File: src/rtl/alu_pkg.sv
// Shared constants for the ALU issue path: ALU function codes, RV32 opcodes and funct fields.
package alu_pkg;

   localparam logic [3:0] FN_AND = 4'b0000;
   localparam logic [3:0] FN_OR  = 4'b0001;
   localparam logic [3:0] FN_ADD = 4'b0010;
   localparam logic [3:0] FN_SUB = 4'b0110;

   localparam logic [6:0] OPC_OP     = 7'b0110011;
   localparam logic [6:0] OPC_OP_IMM = 7'b0010011;
   localparam logic [6:0] OPC_LOAD   = 7'b0000011;
   localparam logic [6:0] OPC_STORE  = 7'b0100011;
   localparam logic [6:0] OPC_BRANCH = 7'b1100011;

   localparam logic [2:0] F3_ADD_SUB = 3'b000;
   localparam logic [2:0] F3_AND     = 3'b111;
   localparam logic [2:0] F3_OR      = 3'b110;

   localparam logic [6:0] F7_BASE = 7'b0000000;
   localparam logic [6:0] F7_ALT  = 7'b0100000;

   typedef struct packed {
      logic [3:0] ctrl;
      logic       op2_sel_imm;
      logic       swap_ops;
      logic       illegal;
   } dec_t;

endpackage

File: src/rtl/alu_ctrl_dec.sv
// Combinational RV32 decode: opcode/funct3/funct7 -> ALU function code, operand routing and an
// illegal flag for anything the ALU path does not support.
module alu_ctrl_dec
   import alu_pkg::*;
(
   input  logic [6:0] opcode,
   input  logic [2:0] funct3,
   input  logic [6:0] funct7,
   output logic [3:0] alu_ctrl,
   output logic       op2_sel_imm,
   output logic       swap_ops,
   output logic       illegal
);

   dec_t dec;

   // The ALU subtracts in1 from in2, so every subtraction asks the top to swap rs1/rs2.
   always_comb begin
      dec = '{ctrl: FN_ADD, op2_sel_imm: 1'b0, swap_ops: 1'b0, illegal: 1'b0};
      case (opcode)
         OPC_OP: begin
            if (funct7 != F7_BASE && funct7 != F7_ALT) begin
               dec.illegal = 1'b1;
            end else begin
               case (funct3)
                  F3_ADD_SUB: begin
                     if (funct7[5]) begin
                        dec.ctrl     = FN_SUB;
                        dec.swap_ops = 1'b1;
                     end
                  end
                  F3_AND:  dec.ctrl    = FN_AND;
                  F3_OR:   dec.ctrl    = FN_OR;
                  default: dec.illegal = 1'b1;
               endcase
            end
         end
         OPC_OP_IMM: begin
            dec.op2_sel_imm = 1'b1;
            case (funct3)
               F3_ADD_SUB: dec.ctrl    = FN_ADD;
               F3_AND:     dec.ctrl    = FN_AND;
               F3_OR:      dec.ctrl    = FN_OR;
               default:    dec.illegal = 1'b1;
            endcase
         end
         OPC_LOAD, OPC_STORE: dec.op2_sel_imm = 1'b1;
         OPC_BRANCH: begin
            dec.ctrl     = FN_SUB;
            dec.swap_ops = 1'b1;
         end
         default: dec.illegal = 1'b1;
      endcase
   end

   assign alu_ctrl    = dec.ctrl;
   assign op2_sel_imm = dec.op2_sel_imm;
   assign swap_ops    = dec.swap_ops;
   assign illegal     = dec.illegal;

endmodule

File: src/rtl/alu_issue.sv
// ALU issue stage: decodes the instruction, orders operands and registers one beat towards the ALU.
// Define ALU_ISSUE_SKID_EN for a main+skid buffer with a registered in_ready.
module alu_issue
   import alu_pkg::*;
#(
   parameter int XLEN  = 32,
   parameter int CNT_W = 8
) (
   input  logic             clk,
   input  logic             reset,
   input  logic             flush,
   input  logic             in_valid,
   output logic             in_ready,
   input  logic [31:0]      in_instr,
   input  logic [XLEN-1:0]  in_rs1,
   input  logic [XLEN-1:0]  in_rs2,
   input  logic [XLEN-1:0]  in_imm,
   output logic             alu_valid,
   input  logic             alu_ready,
   output logic [XLEN-1:0]  alu_in1,
   output logic [XLEN-1:0]  alu_in2,
   output logic [3:0]       alu_ctrl,
   output logic [4:0]       alu_rd,
   output logic             illegal,
   output logic [CNT_W-1:0] illegal_cnt
);

   logic [3:0]      dec_ctrl;
   logic            op2_sel_imm;
   logic            swap_ops;
   logic            dec_illegal;
   logic [XLEN-1:0] op1;
   logic [XLEN-1:0] op2;
   logic            accept;
   logic            issue_new;

   // rs1/rs2 source fields are already resolved into in_rs1/in_rs2 upstream.
   logic unused_instr_bits;
   assign unused_instr_bits = ^in_instr[24:15];

   alu_ctrl_dec u_dec (
      .opcode      (in_instr[6:0]),
      .funct3      (in_instr[14:12]),
      .funct7      (in_instr[31:25]),
      .alu_ctrl    (dec_ctrl),
      .op2_sel_imm (op2_sel_imm),
      .swap_ops    (swap_ops),
      .illegal     (dec_illegal)
   );

   always_comb begin
      op1 = swap_ops ? in_rs2 : in_rs1;
      op2 = swap_ops ? in_rs1 : (op2_sel_imm ? in_imm : in_rs2);
   end

   assign accept    = in_valid & in_ready & ~flush;
   assign issue_new = accept & ~dec_illegal;

`ifdef ALU_ISSUE_SKID_EN
   logic            skid_valid;
   logic [XLEN-1:0] skid_in1;
   logic [XLEN-1:0] skid_in2;
   logic [3:0]      skid_ctrl;
   logic [4:0]      skid_rd;
   logic            main_free;

   assign main_free = ~alu_valid | alu_ready;
   assign in_ready  = ~skid_valid;

   // The skid entry is only ever filled while main is stalled, and in_ready is low while it is full,
   // so a new beat never competes with the skid entry for the main register.
   always_ff @(posedge clk) begin
      if (reset) begin
         alu_valid  <= 1'b0;
         alu_in1    <= '0;
         alu_in2    <= '0;
         alu_ctrl   <= '0;
         alu_rd     <= '0;
         skid_valid <= 1'b0;
         skid_in1   <= '0;
         skid_in2   <= '0;
         skid_ctrl  <= '0;
         skid_rd    <= '0;
      end else if (flush) begin
         alu_valid  <= 1'b0;
         skid_valid <= 1'b0;
      end else if (main_free) begin
         if (skid_valid) begin
            alu_valid  <= 1'b1;
            alu_in1    <= skid_in1;
            alu_in2    <= skid_in2;
            alu_ctrl   <= skid_ctrl;
            alu_rd     <= skid_rd;
            skid_valid <= 1'b0;
         end else if (issue_new) begin
            alu_valid <= 1'b1;
            alu_in1   <= op1;
            alu_in2   <= op2;
            alu_ctrl  <= dec_ctrl;
            alu_rd    <= in_instr[11:7];
         end else begin
            alu_valid <= 1'b0;
         end
      end else if (issue_new) begin
         skid_valid <= 1'b1;
         skid_in1   <= op1;
         skid_in2   <= op2;
         skid_ctrl  <= dec_ctrl;
         skid_rd    <= in_instr[11:7];
      end
   end
`else
   assign in_ready = ~alu_valid | alu_ready;

   // Data registers load only on a legal beat, which keeps them frozen through a stall.
   always_ff @(posedge clk) begin
      if (reset) begin
         alu_valid <= 1'b0;
         alu_in1   <= '0;
         alu_in2   <= '0;
         alu_ctrl  <= '0;
         alu_rd    <= '0;
      end else if (flush) begin
         alu_valid <= 1'b0;
      end else if (issue_new) begin
         alu_valid <= 1'b1;
         alu_in1   <= op1;
         alu_in2   <= op2;
         alu_ctrl  <= dec_ctrl;
         alu_rd    <= in_instr[11:7];
      end else if (alu_ready) begin
         alu_valid <= 1'b0;
      end
   end
`endif

   // Unsupported beats are consumed here and only reported; the counter sticks at all-ones.
   always_ff @(posedge clk) begin
      if (reset) begin
         illegal     <= 1'b0;
         illegal_cnt <= '0;
      end else begin
         illegal <= accept & dec_illegal;
         if (accept && dec_illegal && illegal_cnt != {CNT_W{1'b1}}) begin
            illegal_cnt <= illegal_cnt + CNT_W'(1);
         end
      end
   end

endmodule

File: config.mk
export PLATFORM = ihp-sg13g2
export DESIGN_NAME = alu_issue
export DESIGN_NICKNAME = d
export VERILOG_FILES = /design/src/rtl/alu_pkg.sv /design/src/rtl/alu_ctrl_dec.sv /design/src/rtl/alu_issue.sv
export SDC_FILE = /design/constraint.sdc
export NUM_CORES = 1
export LEC_CHECK = 0
export BUFFER_PORTS_ARGS = -buffer_cell sg13g2_buf_2
export CAP_MARGIN = 5
export CORE_MARGIN = 25
export CORE_UTILIZATION = 55
export DETAILED_ROUTE_END_ITERATION = 12
export GPL_TIMING_DRIVEN = 0
export HOLD_SLACK_MARGIN = 0.03
export PLACE_DENSITY = 0.88
export SYNTH_ARGS = -nofsm -noshare
export SYNTH_HDL_FRONTEND = slang
export SYNTH_SLANG_ARGS = --single-unit
File: constraint.sdc
create_clock -name clk -period 2.25 [get_ports clk]
set_clock_uncertainty 0.15 [all_clocks]
set_input_delay 0.45 -clock clk [delete_from_list [all_inputs] [get_ports clk]]
set_output_delay 0.45 -clock clk [all_outputs]
set_load 0.1 [all_outputs]
==> results.sh, run 1 <==
export IMPL_fin_cells=926
export IMPL_cts_tree="done"
export IMPL_switchingPower_uw=583
export IMPL_holdCritPathClass="primary input to flop"
export IMPL_period_share_pct=91.4
export IMPL_grt_overflow_total=0
export IMPL_leakagePower_nw=310
export IMPL_place_hpwl_mm=23.4
export IMPL_cts_root_buf="buf_4"
export IMPL_register_area_um2=4020
export IMPL_portBuffers=203
export IMPL_finalSetupViolations=0
export IMPL_clock_fmax_mhz=486
export IMPL_grt_pass1_wl_mm=40.0
export IMPL_path_max_fanout=8
export IMPL_hold_viol=0
export IMPL_postCtsSetupBuffers=0
export IMPL_rsz0062_at_grt="no"
export IMPL_crit_family="buffers and inverters"
export IMPL_nFillCells=687
export IMPL_cp_slowest_cell="buf_1"
export IMPL_synth_seq_cells=82
export IMPL_antenna_found_initial=0
export IMPL_placed_cells=895
export IMPL_cts_resized=0
export IMPL_grt_max_degree=17
export IMPL_hold_slack_ps=136
export IMPL_clock_power_share_pct=30.0
export IMPL_path_class="primary input to flop"
export IMPL_crit_path_start_kind="primary input"
export IMPL_crit_buf_inv=6
export IMPL_track_usage_pct=11.6
export IMPL_power_frac_comb_pct=8.8
export IMPL_pwr_density_cell_nw_per_um2=268
export IMPL_hold_buffers=0
export IMPL_yosysUniqueCellTypes=32
export IMPL_io_pins=217
export IMPL_design_core_area_um2=15700
export IMPL_post_place_ws_ps=-99.8
export IMPL_worstMarginPinSlew_ps=342
export IMPL_htreeDepth=4
export IMPL_vias_per_cell=5.91
export IMPL_setup_ws_ps=193
export IMPL_clock_sinks=82
export IMPL_die_y_um=177
export IMPL_clockBufferDepth=2
export IMPL_synthTopCellsByArea="dfrbpq_1 45%, a21oi_1 11%, o21ai_1 10%, mux2_1 7.4%, nand3b_1 4.7%"
export IMPL_ant_nets=0
export IMPL_ys_seq_area_share_pct=45.3
export IMPL_min_period_ps=2060
export IMPL_drt_wl_total_mm=27.6
export IMPL_outcome="complete, but fails checks"
export IMPL_max_slew_margin_pct=86.3
export IMPL_taps=0
export IMPL_power_switching_share_pct=18.0
export IMPL_internal_power_mw=2.66
export IMPL_vias=5476
export IMPL_grt_pass1_vias=5403
export IMPL_die_x_um=177
export IMPL_remaining_drc_errors=0
export IMPL_clk_pin_slew_ps=30
export IMPL_yosysWarningCount=1
export IMPL_synth_commonest_cells="107 x a21oi_1, 101 x o21ai_1, 82 x dfrbpq_1"
export IMPL_seqPwrFrac_pct=61.2
export IMPL_drv_fanout=1
export IMPL_ys_flop_type="dfrbpq_1"
export IMPL_wl_per_cell_um=29.8
export IMPL_syn2layout_area_growth_pct=36.6
export IMPL_syn_inst=563
export IMPL_end_kind="flop"
export IMPL_syn_area_um2=8870
export IMPL_cap_violations=0
export IMPL_clk_latency_ps=330
export IMPL_numCtsBuffers=17
export IMPL_num_rows=33
export IMPL_diodes=0
export IMPL_initial_utilization_pct=56.3
export IMPL_path_cells="buf_2 > nor3_2 > nand4_1 > o21ai_1 > and2_1 > buf_2 > buf_8 > buf_1 > buf_8 > buf_1 > o21ai_1 > a21oi_1"
export IMPL_routabilityCongestion=0.603
export IMPL_drv_slew=0
export IMPL_drive_above_1_share_pct=28.0
export IMPL_critical_path_required_ps=2300
export IMPL_ir_drop_uv=13700
export IMPL_arrival_ps=2110
export IMPL_syn_area_per_cell_um2=15.7
export IMPL_first_pass_iters=4
export IMPL_nNetsFinal=1047
export IMPL_die_area_um2=31300
export IMPL_multi_input_area_um2=4110
export IMPL_drt_iter0_drc=398
export IMPL_slowest_delay_ps=250
export IMPL_synth_top_area_share_pct=45.3
export IMPL_synth_top_area_cell="dfrbpq_1"
export IMPL_violations="fanout limit"
export IMPL_yosysMostFrequentCell="a21oi_1"
==> flip-flops by register name, summed over array words and instances, names as in the netlist <==
name / count
alu_valid: 1
alu_in2: 32
alu_in1: 32
alu_ctrl: 3
illegal_cnt: 8
alu_rd: 5
illegal: 1
==> through the flow <==
| step | utilization [%] | power, mW | setup TNS (ps) | cell area, µm² |
|---|---|---|---|---|
| 5_1_grt | 76.9 | 3.34 | 0 | 12100 |
| 6_report | 76.9 | 3.24 | 0 | 12100 |
| 4_1_cts | 76.9 | 3.24 | 0 | 12100 |
| 2_1_floorplan | - | 2.16 | 0 | 9450 |
| 3_5_place_dp | 73.9 | 2.28 | -2450 | 11600 |
| 3_3_place_gp | 71.7 | 2.27 | 0 | 11300 |
==> worst min-delay path: stages <==
cell     delay (ps)
buf_2            60
nand2_1          30
a21oi_1          50
==> power groups by stage <==
stage	Combinational [mW]	Clock [mW]	Sequential, mW
global placement	0.259	0	2.01
floorplan	0.120	0	2.04
global route	0.305	1.05	1.98
detailed placement	0.276	0	2.01
finish	0.285	0.974	1.99
CTS	0.278	0.980	1.99
==> per-layer routing <==
metal | global-route usage (%) | part of all wire (%) | routed length (µm) | up-vias
Metal5 | 0 | 0.12 | 32 | -
Metal2 | 30.2 | 52 | 14400 | 2529
Metal1 | - | - | - | 2675
Metal3 | 17.3 | 42 | 11500 | 270
Metal4 | 0.301 | 5.8 | 1590 | 2
==> layout by cell type (no fill, tap or decap), drive strengths merged <==
master and n:
nand2 50, buf 323, inv 24, nor2 46, or4 1, nor2b 5
o21ai 101, mux2 36, nand4 5, and3 1, tielo 1, nand3 2
nand3b 33, a21oi 107, nand2b 3, nor3 7, dfrbpq 82, a21o 1
and2 5, nor4 4, or2 2, tiehi 82, a221oi 1, a22oi 2
or3 2
==> worst paths after layout <==
| kind | endpoint | slack (ps) | depth (start not counted) | from |
|---|---|---|---|---|
| setup / recovery | alu_in2[13] | 190 | 12 | in_instr[13] |
| hold / removal | alu_rd[1] | 140 | 3 | in_instr[8] |
| setup reg to reg | alu_in2[30] | 550 | 10 | alu_valid |
| hold reg to reg | alu_rd[1] | 140 | 2 | alu_rd[1] |
==> cells by family (layout without fill, tap and decap cells) <==
group / after synthesis / count (layout) / synth area share (%)
AOI/OAI and AO/OA: 212 / 212 / 21.8
and+or+nand+nor: 166 / 166 / 17.1
DFF: 82 / 82 / 45.3
buffers and inverters: 65 / 347 / 8.19
muxes: 36 / 36 / 7.37
other: 2 / 83 / 0.164
==> cell type report <==
class	count	area share, %
Clock buffer	17	3.24
Sequential cell	82	33.2
Buffer	55	5.54
Inverter	10	0.449
Clock inverter	14	0.629
Timing Repair Buffer	251	18.1
Tie cell	83	4.97
Multi-Input combinational cell	414	33.9
Note: power is estimated with default switching activity, not from simulation.
==> run 2, diff against run 1 <==
- CELL_PAD_IN_SITES_DETAIL_PLACEMENT: unset -> 0
- CELL_PAD_IN_SITES_GLOBAL_PLACEMENT: unset -> 1
- CORE_UTILIZATION: 55 -> 41
- PLACE_DENSITY: 0.88 -> 0.86
==> results.sh, run 2 (same netlist as run 1, synthesis figures left out) <==
export IMPL_p_total_mw=3.86
export IMPL_final_area_um2=12500
export IMPL_critical_path_required_ps=2270
export IMPL_fin_cells=926
export IMPL_arrival_ps=2070
export IMPL_design_core_area_um2=21000
export IMPL_die_y_um=197
export IMPL_die_x_um=197
export IMPL_setup_ws_ps=201
export IMPL_path_class="primary input to flop"
export IMPL_grt_overflow_total=0
export IMPL_vias=5225
export IMPL_diodes=0
export IMPL_drv_fanout=1
export IMPL_hold_viol=0
export IMPL_post_place_ws_ps=-101
export IMPL_final_common_cell="buf_2"
export IMPL_cts_resized=0
export IMPL_r2r_setup_slack_ps=520
export IMPL_worstMarginPinSlew_ps=334
export IMPL_cp_endpoint="alu_in2[31]"
export IMPL_fin_setup_tns_ps=0
export IMPL_grt_pass1_vias=5503
export IMPL_io_pins=217
export IMPL_placed_cells=895
export IMPL_ant_nets=0
export IMPL_wl_per_cell_um=30.2
export IMPL_switchingPower_uw=663
export IMPL_portBuffers=203
export IMPL_numCtsBuffers=17
export IMPL_cts_tree="done"
export IMPL_num_rows=38
export IMPL_ir_drop_uv=5250
export IMPL_clockBufferDepth=2
export IMPL_cap_violations=0
export IMPL_syn2layout_area_growth_pct=40.6
export IMPL_clock_fmax_mhz=488
export IMPL_grt_pass1_wl_mm=40.9
export IMPL_period_share_pct=91.1
export IMPL_max_slew_margin_pct=86.7
export IMPL_route_metal3_wl_mm=12.6
export IMPL_drt_iter0_drc=247
export IMPL_vias_per_cell=5.64
export IMPL_drive_above_1_share_pct=28.0
export IMPL_finalSetupViolations=0
export IMPL_hold_buffers=0
export IMPL_final_cell_mix="217 x buf_2, 107 x a21oi_1, 101 x o21ai_1"
export IMPL_power_frac_comb_pct=7.4
export IMPL_crit_family="buffers and inverters"
export IMPL_taps=0
export IMPL_first_pass_iters=5
export IMPL_route_metal4_wl_um=987
export IMPL_placed_cell_area_um2=11600
export IMPL_initial_utilization_pct=42.2
export IMPL_cp_depth=12
export IMPL_clk_latency_ps=300
export IMPL_rr_worst_depth=10
export IMPL_postCtsSetupBuffers=0
export IMPL_hold_slack_ps=144
export IMPL_metal2_length_mm=14.4
export IMPL_timing_rr_end="alu_in2[28]"
export IMPL_crit_path_start_kind="primary input"
export IMPL_htreeDepth=4
export IMPL_nNetsFinal=1047
export IMPL_internal_power_mw=3.19
export IMPL_pwr_density_cell_nw_per_um2=309
export IMPL_drv_slew=0
export IMPL_violations="fanout limit"
export IMPL_rr_startpoint="alu_valid"
export IMPL_outcome="complete, but fails checks"
export IMPL_rsz0062_at_grt="no"
export IMPL_cp_slowest_cell="buf_1"
export IMPL_end_kind="flop"
export IMPL_leakagePower_nw=606
export IMPL_final_core_util_pct=59.3
export IMPL_antenna_found_initial=0
export IMPL_clock_power_share_pct=41.1
export IMPL_clk_pin_slew_ps=30
export IMPL_cts_root_buf="buf_8"
export IMPL_min_period_ps=2050
export IMPL_cp_startpoint="in_instr[2]"
export IMPL_place_hpwl_mm=23.7
export IMPL_clock_sinks=82
export IMPL_path_cells="buf_2 > nor2_2 > and3_1 > buf_4 > buf_1 > and2_1 > buf_2 > buf_4 > buf_1 > mux2_1 > o21ai_1 > a21oi_1"
export IMPL_power_switching_share_pct=17.2
export IMPL_routabilityCongestion=0.588
export IMPL_slowest_delay_ps=260
export IMPL_track_usage_pct=9.58
export IMPL_largestRegisters="alu_in1 x32, alu_in2 x32, illegal_cnt x8"
export IMPL_path_max_fanout=8
export IMPL_grt_max_degree=17
export IMPL_remaining_drc_errors=0
export IMPL_holdCritPathClass="flop to flop"
export IMPL_crit_buf_inv=6
export IMPL_drt_wl_total_mm=27.9
export IMPL_seqPwrFrac_pct=51.6
export IMPL_die_area_um2=38800
run 2: how the worst min path moves through the flow:
stage	depth (start not counted)	slack, ps	end	from
2_1_floorplan	2	390	alu_in2[14]	alu_in2[14]
3_3_place_gp	2	130	alu_in2[3]	alu_in2[3]
3_5_place_dp	2	140	alu_in2[12]	alu_in2[12]
4_1_cts	3	150	alu_rd[1]	in_instr[8]
5_1_grt	3	150	alu_rd[1]	in_instr[8]
6_report	2	140	alu_in2[12]	alu_in2[12]
run 2: metal layers:
layer	GRT usage (%)	vias to the layer above	share of wire (%)
Metal2	23.7	2385	52
Metal3	15.4	163	45
Metal1	-	2677	-
Metal5	0	-	0
Metal4	0.114	0	3.5
run 2: power groups by stage:
| stage | Combinational, mW | Sequential [mW] | Clock [mW] |
|---|---|---|---|
| after floorplan | 0.120 | 2.04 | 0 |
| after global placement | 0.264 | 2.01 | 0 |
| after detailed placement | 0.279 | 2.01 | 0 |
| after CTS | 0.279 | 1.99 | 1.61 |
| after global routing | 0.307 | 1.99 | 1.68 |
| final | 0.283 | 1.99 | 1.58 |
run 2: tightest hold or removal path, delay by kind of cell (launching register included):
kind               cells  cell delay (ps)
AOI/OAI and AO/OA      1               50
DFF                    1              170
and+or+nand+nor        1               30
run 2: area by class of cell:
type	instances	area [µm²]
Timing Repair Buffer	251	2190
Fill cell	1193	8560
Clock buffer	17	749
Tie cell	83	602
Inverter	10	54.4
Clock inverter	14	76.2
Multi-Input combinational cell	414	4110
Buffer	55	671
Sequential cell	82	4020
